[src/rtl/dmem_arbiter.sv]
// Shares the single data memory between the stage-4 CPU port and a host port.
// CPU has priority; starvation and burst counters bound each side's wait.
module dmem_arbiter #(
    parameter int ADDR_W     = 32,
    parameter int DATA_W     = 32,
    parameter int STARVE_MAX = 8,
    parameter int BURST_MAX  = 4
) (
    input  logic              clk,
    input  logic              rst,
    input  logic              cpu_req,
    input  logic              cpu_we,
    input  logic [ADDR_W-1:0] cpu_addr,
    input  logic [DATA_W-1:0] cpu_wdata,
    input  logic [2:0]        cpu_whb,
    output logic [DATA_W-1:0] cpu_rdata,
    output logic              cpu_stall,
    input  logic              host_req,
    input  logic              host_we,
    input  logic [ADDR_W-1:0] host_addr,
    input  logic [DATA_W-1:0] host_wdata,
    input  logic [2:0]        host_whb,
    output logic              host_gnt,
    output logic              host_rvalid,
    output logic [DATA_W-1:0] host_rdata,
    output logic [ADDR_W-1:0] mem_addr,
    output logic              mem_we,
    output logic [DATA_W-1:0] mem_wdata,
    output logic [2:0]        mem_whb,
    input  logic [DATA_W-1:0] mem_rdata
);

    localparam int SW = $clog2(STARVE_MAX + 1);
    localparam int BW = $clog2(BURST_MAX + 1);
    localparam logic [SW-1:0] STARVE_TOP = SW'(STARVE_MAX);
    localparam logic [BW-1:0] BURST_TOP  = BW'(BURST_MAX);

    typedef enum logic {
        OWN_CPU,
        OWN_HOST
    } owner_t;

    owner_t        owner_q, owner_d;
    logic [SW-1:0] starve_q, starve_d;
    logic [BW-1:0] burst_q, burst_d;

    always_comb begin
        host_gnt = 1'b0;
        unique case (owner_q)
            OWN_CPU:  host_gnt = host_req & (~cpu_req | (starve_q == STARVE_TOP));
            OWN_HOST: host_gnt = host_req & (~cpu_req | (burst_q < BURST_TOP));
            default:  host_gnt = 1'b0;
        endcase
    end

    // An idle CPU never writes, even if cpu_we is left high.
    always_comb begin
        mem_addr  = cpu_addr;
        mem_we    = cpu_we & cpu_req;
        mem_wdata = cpu_wdata;
        mem_whb   = cpu_whb;
        if (host_gnt) begin
            mem_addr  = host_addr;
            mem_we    = host_we;
            mem_wdata = host_wdata;
            mem_whb   = host_whb;
        end
    end

    assign cpu_rdata = mem_rdata;
    assign cpu_stall = cpu_req & host_gnt;

    always_comb begin
        owner_d  = OWN_CPU;
        burst_d  = '0;
        starve_d = '0;
        if (host_gnt) begin
            owner_d = OWN_HOST;
            if (owner_q == OWN_CPU)
                burst_d = BW'(1);
            else if (burst_q == BURST_TOP)
                burst_d = burst_q;
            else
                burst_d = burst_q + BW'(1);
        end else if (host_req & cpu_req) begin
            if (starve_q == STARVE_TOP)
                starve_d = starve_q;
            else
                starve_d = starve_q + SW'(1);
        end
    end

    always_ff @(posedge clk or negedge rst) begin
        if (!rst) begin
            owner_q     <= OWN_CPU;
            starve_q    <= '0;
            burst_q     <= '0;
            host_rvalid <= 1'b0;
            host_rdata  <= '0;
        end else begin
            owner_q     <= owner_d;
            starve_q    <= starve_d;
            burst_q     <= burst_d;
            host_rvalid <= host_gnt & ~host_we;
            if (host_gnt & ~host_we)
                host_rdata <= mem_rdata;
        end
    end

endmodule

[config.mk]
export PLATFORM = ihp-sg13g2
export DESIGN_NAME = dmem_arbiter
export DESIGN_NICKNAME = d
export VERILOG_FILES = /design/src/rtl/dmem_arbiter.sv
export SDC_FILE = /design/constraint.sdc
export NUM_CORES = 1
export LEC_CHECK = 0
export BUFFER_PORTS_ARGS = -buffer_cell sg13g2_buf_1
export CAP_MARGIN = 30
export CORE_ASPECT_RATIO = 0.8
export CORE_UTILIZATION = 34
export DETAILED_ROUTE_END_ITERATION = 10
export PLACE_DENSITY = 0.84
export SYNTH_ARGS = -nofsm -noshare
export SYNTH_HDL_FRONTEND = slang
export SYNTH_SLANG_ARGS = --single-unit
[constraint.sdc]
create_clock -name clk -period 1.2 [get_ports clk]
set_clock_uncertainty 0.05 [all_clocks]
set_input_delay 0.24 -clock clk [delete_from_list [all_inputs] [get_ports clk]]
set_output_delay 0.24 -clock clk [all_outputs]
set_load 0.01 [all_outputs]
# Word level (Yosys, flattened, before mapping)
# Cells that the tools add are included.
[word_totals]
reg_bits = 41
out_inout_bits = 135
[op_classes]
n_addsub = 2
n_lt_le_gt_ge = 1
eq_ne = 4
n_mux = 12
bitwise = 11
[op_table]
columns = ["op", "n"]
rows = [
  ["32-bit two-way mux", 2],
  ["3-bit two-way mux", 4],
  ["4-bit two-way mux", 3],
  ["1-bit bitwise AND", 6],
  ["3-bit inequality test, second input constant", 2],
  ["4-bit by 1-bit adder with 4-bit output, second input constant", 1],
  ["4-bit equality test, second input constant", 1],
  ["3-bit by 1-bit adder with 3-bit output, second input constant", 1],
  ["3-bit equality test, second input constant", 1],
  ["3-bit < comparator, second input constant", 1],
  ["1-bit NOT", 3],
  ["1-bit two-way mux", 2],
  ["1-bit OR", 2],
  ["1-bit case mux with 2 select lines", 1],
]

# Depth between registers and ports, before layout
# Gate-level depths: netlist of the first run.
[depth]
depth_word = 5
ltp_mapped = 6
depth_no_buf = 5

# Worst setup path before layout of the first run
# No wires, ideal clock.
[synth_timing]
kind = "register to output"
startpoint = "reg starve_q[0]"
endpoint = "out mem_addr[24]"
arrival_ns = 0.936
required_time_ns = 0.910
slack_ns = -0.026
stages_incl_launch_ff = 7
cell_sequence = "dfrbpq_1 nor2_1 nand3_1 a21o_2 inv_8 buf_8 mux2_1"
[synth_between]
elab_chain_cells = 5
[synth_lines]
columns = ["item", "line_no", "source"]
rows = [
  ["start, declared", "44", "logic [SW-1:0] starve_q, starve_d;"],
  ["start signal, assigned", "102", "starve_q <= starve_d;"],
  ["4-bit equality test", "50", "OWN_CPU: host_gnt = host_req & (~cpu_req | (starve_q == STARVE_TOP));"],
  ["1-bit OR", "50", ""],
  ["1-bit bitwise AND", "50", ""],
  ["1-bit case mux with 2 select lines", "49", "unique case (owner_q)"],
  ["named net host_gnt", "23", "output logic host_gnt,"],
  ["32-bit two-way mux", "62", "if (host_gnt) begin"],
  ["end, declared", "26", "output logic [ADDR_W-1:0] mem_addr,"],
]
# The timed path passes the listed nets, and every way through them passes these cells.

# Worst setup path in the final report of the first run
[layout_timing]
startpoint = "reg starve_q[1]"
endpoint = "out mem_addr[11]"
[layout_between]
elab_chain_cells = 5
[layout_lines]
columns = ["item", "line_no"]
rows = [
  ["4-bit equality test", "50"],
  ["1-bit OR", "50"],
  ["1-bit bitwise AND", "50"],
  ["1-bit case mux with 2 select lines", "49"],
  ["32-bit two-way mux", "62"],
]
# Every way passes these cells.

==> results.md, run 1 <==
- Status: finished, violations left
- Failing checks: setup timing
- H-tree depth: 3
- Commonest non-fill, non-tap cell in the layout: buf_1
- Placed cells: 525
- Total CTS buffers: 9
- DRC errors left: 0
- Largest net degree at the start of global routing: 9
- Fin cells: 546
- # rows: 27
- Max_slew headroom: 0.909
- Syn avg cell area: 21.6 µm²
- Nets@finish: 713
- Fin. max-slew vios: 0
- Netlist cell types: 24
- Worst Setup End Kind: output port
- R2R Setup Slk: 0.05 ns
- Global-route usage over all layers: 0.0961
- Routed length per instance: 31.7 µm
- Crit-path max FO: 8
- Compound-Gate Fraction of Synth Area: 0.0101
- Maximum vdd drop: 0.00576 V
- Post-DP HPWL: 14800 µm
- Filler cells: 694
- Full die area: 0.0232 mm²
- Post-synthesis xor/xnor area fraction: 0.0155
- Via Count: 2817
- Sequential fraction of the synthesis area: 0.430
- Setup TNS: -21.65 ns
- Total power: 3.89 mW
- Post-synthesis simple-gate area fraction: 0.0415
- Register area: 0.00201 mm²
- Cts hold-fix bufs: 0
- PwrDens: 514 mW/mm²
- Util after Layout: 0.569
- Post-layout minimum cycle time: 1.57 ns
- YS warnings: 1
- Kind of critical path: flip-flop to output port
- WL final: 17300 µm
- GPL Wtd Cong: 0.647
- DP Area: 0.00702 mm²
- Via-to-Cell Ratio: 5.16
- Finished Cell Area: 0.00758 mm²
- Period utilization: 1.31
- Clock Sinks: 41
- Area Growth Syn to Fin: 62.1%
- Area taken by multi-input logic gates: 0.00217 mm²
- First-pass GRT wire length: 24400 µm
- Mapped Cells: 216
- HP Class: input pin to flip-flop
- Leakage: 426 nW
- Initial DRT Pass Iterations: 4
- Ranking of synthesized cells by area: dfrbpq_1 43%, mux2_1 30%, mux2_2 9.4%
- N_diodes: 0
- Max_cap viols: 0
- Setup Viol. Count Final: 70
- Final ANT Viol Nets: 0
- RSZ-0062 raised after global routing: true
- Height of the die: 140 µm
- CTS tree: done
- Syn Nets: 388
- Initial antenna violation count: 0
- Synth area leader: dfrbpq_1
- Final worst-path setup slack: -0.367 ns
- Worst EP required: 0.91 ns
- I/O pin total: 307
- Share of post-route cells with drive strength above 1: 0.240
- CTS max path bufs: 2
- GRT overflow: 0
- Die W: 166 µm
- Synth Cell Area: 0.00467 mm²
- Initial Utilization: 0.351
- Yosys reg bits: 41
- CORE AREA: 0.0133 mm²
- CP startpoint kind: flip-flop
- Worst EP arrival: 1.28 ns
- Dominant combinational cell family by area after synthesis: multiplexers
- Reg clk slew, reported paths: 0.04 ns
- N_taps: 0
- Max-fanout violation count: 0
- Initial drt markers: 125
- Max Fclk: 638 MHz
- Clock root buffer: buf_4
- Final count of hold timing violations: 0
- Post-synthesis mux area share: 0.397
- Vias in the first global route: 2986
- Yosys top cell area share: 0.430
- Number of I/O port buffers: 306
- Most frequent cells in the layout: 265 x buf_1, 78 x mux2_1, 69 x buf_2
- Worst Max-Slew Pin Slew: 0.229 ns
- Skew-Pair Late Insertion Delay: 0.22 ns
area by class of cell:
cell class	count	share of cell area
clock inverter	7	0.00503
sequential	41	0.266
clock buffer	9	0.0172
timing repair buffer	356	0.421
inverter	3	0.00383
multi-input combinational	130	0.287
registers in the layout, summed over array words and instances (netlist names):
signal	cells
starve_q	4
host_rvalid	1
host_rdata	32
owner_q	1
burst_q	3
synth_stat cells:
| cell type | count |
|---|---|
| and4_2 | 1 |
| mux2_1 | 78 |
| dfrbpq_1 | 41 |
| nand2_1 | 3 |
| and2_1 | 4 |
| inv_8 | 1 |
| nor3_1 | 1 |
| nand3_1 | 2 |
| a21o_2 | 1 |
| nor4_1 | 1 |
| xnor2_1 | 3 |
| nor2_2 | 1 |
| mux2_2 | 22 |
| nor2_1 | 3 |
| buf_1 | 32 |
| xor2_1 | 2 |
| a21oi_2 | 1 |
| nor2b_1 | 2 |
| nand2b_1 | 2 |
| a21oi_1 | 1 |
| o21ai_1 | 1 |
| and3_1 | 1 |
| inv_1 | 2 |
| buf_8 | 10 |
repair_timing:
action	in CTS	in global routing
setup buffers	2	4
gates resized for setup	77	9
endpoints found under the setup margin	70	70
pin swaps	2	3
endpoints found under the hold margin	0	0
worst max-delay path, stage by stage (launching register included):
cell      delay, ns
dfrbpq_2       0.19
nor2_2         0.06
nand3_1        0.11
a21o_2         0.19
inv_8          0.05
buf_16         0.09
buf_1          0.09
mux2_1         0.17
buf_2          0.10
routing by layer:
layer	track usage	vias up	wire, µm
Metal5	0	-	0
Metal4	0.00380	0	459
Metal3	0.144	67	7430
Metal2	0.251	1334	9420
Metal1	-	1416	-
final timing paths:
| kind | startpoint | end | cells after the start |
|---|---|---|---|
| worst max-delay path | starve_q[1]$_DFFE_PN0P_ | mem_addr[11] | 8 |
| worst min-delay path | mem_rdata[10] | host_rdata[10]$_DFFE_PN0P_ | 2 |
| worst max register to register | owner_q$_DFF_PN0_ | host_rdata[12]$_DFFE_PN0P_ | 8 |
| worst min register to register | host_rdata[11]$_DFFE_PN0P_ | host_rdata[11]$_DFFE_PN0P_ | 1 |
| max in group asynchronous | rst | host_rdata[5]$_DFFE_PN0P_ | 3 |
| min in group asynchronous | rst | host_rdata[25]$_DFFE_PN0P_ | 1 |
logic make-up after synthesis:
| kind of cell | count (synthesis) |
|---|---|
| mux | 100 |
| buf+inv | 45 |
| flops | 41 |
| simple gates | 21 |
| xor+xnor | 5 |
| compound gates | 4 |
report_power, final:
part	internal (mW)	switching [mW]
sequential	2.10	0.0691
clock	0.293	0.323
combinational	0.649	0.462
metrics by stage:
step | worst slack (ns) | hold WS [ns]
2_1_floorplan | -0.00655 | 0.238
4_1_cts | -0.346 | 0.153
3_5_place_dp | -0.123 | 0.260
3_3_place_gp | -0.0939 | 0.258
5_1_grt | -0.446 | 0.138
6_report | -0.367 | 0.163
No activity file was read; power rests on OpenSTA's default activity.
==> inputs of run 2 (changes only) <==
--- a/config.mk
+++ b/config.mk
@@ -11,6 +11,7 @@
 export CORE_UTILIZATION = 34
 export DETAILED_ROUTE_END_ITERATION = 10
 export PLACE_DENSITY = 0.84
+export SETUP_SLACK_MARGIN = 0.05
 export SYNTH_ARGS = -nofsm -noshare
 export SYNTH_HDL_FRONTEND = slang
 export SYNTH_SLANG_ARGS = --single-unit
==> results.md, run 2 (synthesis gave the netlist of run 1 again) <==
- DR WL Metal4: 429 µm (-6.5%)
- Share of post-route cells with drive strength above 1: 0.245 (+0.00508)
- Clock root buffer: buf_4
- Fin cells: 551 (+0.92%)
- Maximum vdd drop: 0.00649 V (+13%)
- Leakage: 417 nW (-2.1%)
- Kind of critical path: flip-flop to output port
- N_taps: 0 (unchanged)
- Number of I/O port buffers: 306 (unchanged)
- Height of the die: 140 µm (unchanged)
- Reg clk slew, reported paths: 0.04 ns (about the same)
- Via Count: 2820 (+0.11%)
- Post-layout minimum cycle time: 1.57 ns (-0.000622 ns)
- Util after Layout: 0.584 (+0.0150)
- Final ANT Viol Nets: 0 (unchanged)
- Area taken by multi-input logic gates: 0.00217 mm² (unchanged)
- Nets@finish: 718 (+0.70%)
- Number of flip-flops in the largest register: 32 (unchanged)
- Initial DRT Pass Iterations: 4 (unchanged)
- First-pass GRT wire length: 24500 µm (+0.18%)
- Failing checks: setup timing
- PwrDens: 504 mW/mm² (-1.9%)
- WL Metal3: 7630 µm (+2.7%)
- WL final: 17400 µm (+0.38%)
- Placed cells: 524 (-0.19%)
- Largest Register: host_rdata
- CTS tree: done
- CORE AREA: 0.0133 mm² (unchanged)
- Worst EP required: 0.91 ns (about the same)
- # rows: 27 (unchanged)
- Total CTS buffers: 9 (unchanged)
- DRC errors left: 0 (unchanged)
- Period utilization: 1.30 (about the same)
- Final count of hold timing violations: 0 (unchanged)
- Via-to-Cell Ratio: 5.12 (-0.80%)
- CP startpoint kind: flip-flop
- Fin. max-slew vios: 0 (unchanged)
- Commonest non-fill, non-tap cell in the layout: buf_1
- Final worst-path setup slack: -0.366 ns (+0.000622 ns)
- Max-fanout violation count: 0 (unchanged)
- Largest net degree at the start of global routing: 9 (unchanged)
- Global-route usage over all layers: 0.0972 (+0.00107)
- CTS max path bufs: 2 (unchanged)
- Initial drt markers: 131 (+4.8%)
- H-tree depth: 3 (unchanged)
- Post-DP HPWL: 14800 µm (-0.32%)
- Vias in the first global route: 2969 (-0.57%)
- Worst Max-Slew Pin Slew: 0.193 ns (-0.0352 ns)
- Full die area: 0.0232 mm² (unchanged)
- Most frequent cells in the layout: 267 x buf_1, 78 x mux2_1, 67 x buf_2
- Register area: 0.00202 mm² (about the same)
- Routed length per instance: 31.5 µm (-0.54%)
- Max_slew headroom: 0.923 (+0.0140)
- Max Fclk: 639 MHz (about the same)
- Worst Setup End Kind: output port
- Biggest regs: host_rdata: 32 flops, starve_q: 4 flops, burst_q: 3 flops
- Setup Viol. Count Final: 88 (+26%)
- RSZ-0062 raised after global routing: true
- GRT overflow: 0 (unchanged)
- HP Class: input pin to flip-flop
- DRT Metal2 WL: 9310 µm (-1.2%)
- Max_cap viols: 0 (unchanged)
- Crit-path max FO: 8 (unchanged)
- Filler cells: 692 (-0.29%)
- Initial Utilization: 0.351 (unchanged)
- Worst EP arrival: 1.28 ns (about the same)
- Status: finished, violations left
- Skew-Pair Late Insertion Delay: 0.22 ns (about the same)
- Die W: 166 µm (unchanged)
- N_diodes: 0 (unchanged)
- Clock Sinks: 41 (unchanged)
- Area Growth Syn to Fin: 66.4%
- Initial antenna violation count: 0 (unchanged)
- I/O pin total: 307 (unchanged)
- GPL Wtd Cong: 0.651 (+0.63%)
==> run 2: cell types whose count changed in the layout (fill, tap and decap cells not counted), sizes merged <==
cell	previous run	this run
buf	365	370
==> run 2: worst paths after layout <==
path,start,endpoint,slack (ns),depth (start not counted)
worst max-delay path,owner_q$_DFF_PN0_,mem_addr[6],-0.37,8
worst min-delay path,mem_rdata[4],host_rdata[4]$_DFFE_PN0P_,0.16,2
worst max register to register,owner_q$_DFF_PN0_,host_rdata[20]$_DFFE_PN0P_,-0.02,8
worst min register to register,host_rdata[4]$_DFFE_PN0P_,host_rdata[4]$_DFFE_PN0P_,0.27,1
max in group asynchronous,rst,host_rdata[24]$_DFFE_PN0P_,0.57,3
min in group asynchronous,rst,host_rdata[17]$_DFFE_PN0P_,0.28,1
==> run 2: area by class of cell <==
cell class,instances,area share
flip-flops and latches,41,0.259
repair buffers,361,0.436
clock buffers,9,0.0168
clock inverters,7,0.00490
multi-input cells,130,0.279
inverters,3,0.00373
==> run 2: per-layer routing <==
| layer | part of all wire | global-route usage | up-vias |
|---|---|---|---|
| Metal1 | - | - | 1431 |
| Metal2 | 0.54 | 0.245 | 1318 |
| Metal3 | 0.44 | 0.152 | 65 |
| Metal4 | 0.025 | 0.00320 | 6 |
| Metal5 | 0.00040 | 0 | - |
==> run 2: report_power, final <==
group / switching, mW / internal (mW)
Sequential: 0.0728 / 2.10
Clock: 0.313 / 0.293
Combinational: 0.467 / 0.677
==> run 2: worst max-delay path, cell delays in order, from the launching register on <==
cell and delay [ns]:
dfrbpq_2 0.20, nor2_2 0.05, nand3_1 0.13, a21o_2 0.20
inv_8 0.05, buf_16 0.09, buf_16 0.07, mux2_1 0.17
buf_2 0.10
==> run 2: timing repair <==
| item | CTS | global route |
|---|---|---|
| hold buffers | 0 | 0 |
| cloned | 0 | 0 |
| endpoints found under the setup margin | 94 | 101 |
| pin swaps | 3 | 2 |
| setup buffers | 8 | 6 |
| gates resized for setup | 80 | 11 |
==> run 2: through the flow <==
stage	power [mW]	hold WS [ns]	instance area [µm²]	setup TNS (ns)	worst slack, ns
2_1_floorplan	2.71	0.238	4700	-0.313	-0.00521
3_3_place_gp	3.17	0.260	7050	-5.56	-0.111
3_5_place_dp	3.20	0.261	7050	-8.27	-0.161
4_1_cts	3.91	0.147	7630	-25.23	-0.384
5_1_grt	4.09	0.131	7780	-31.45	-0.450
6_report	3.92	0.162	7780	-23.60	-0.366
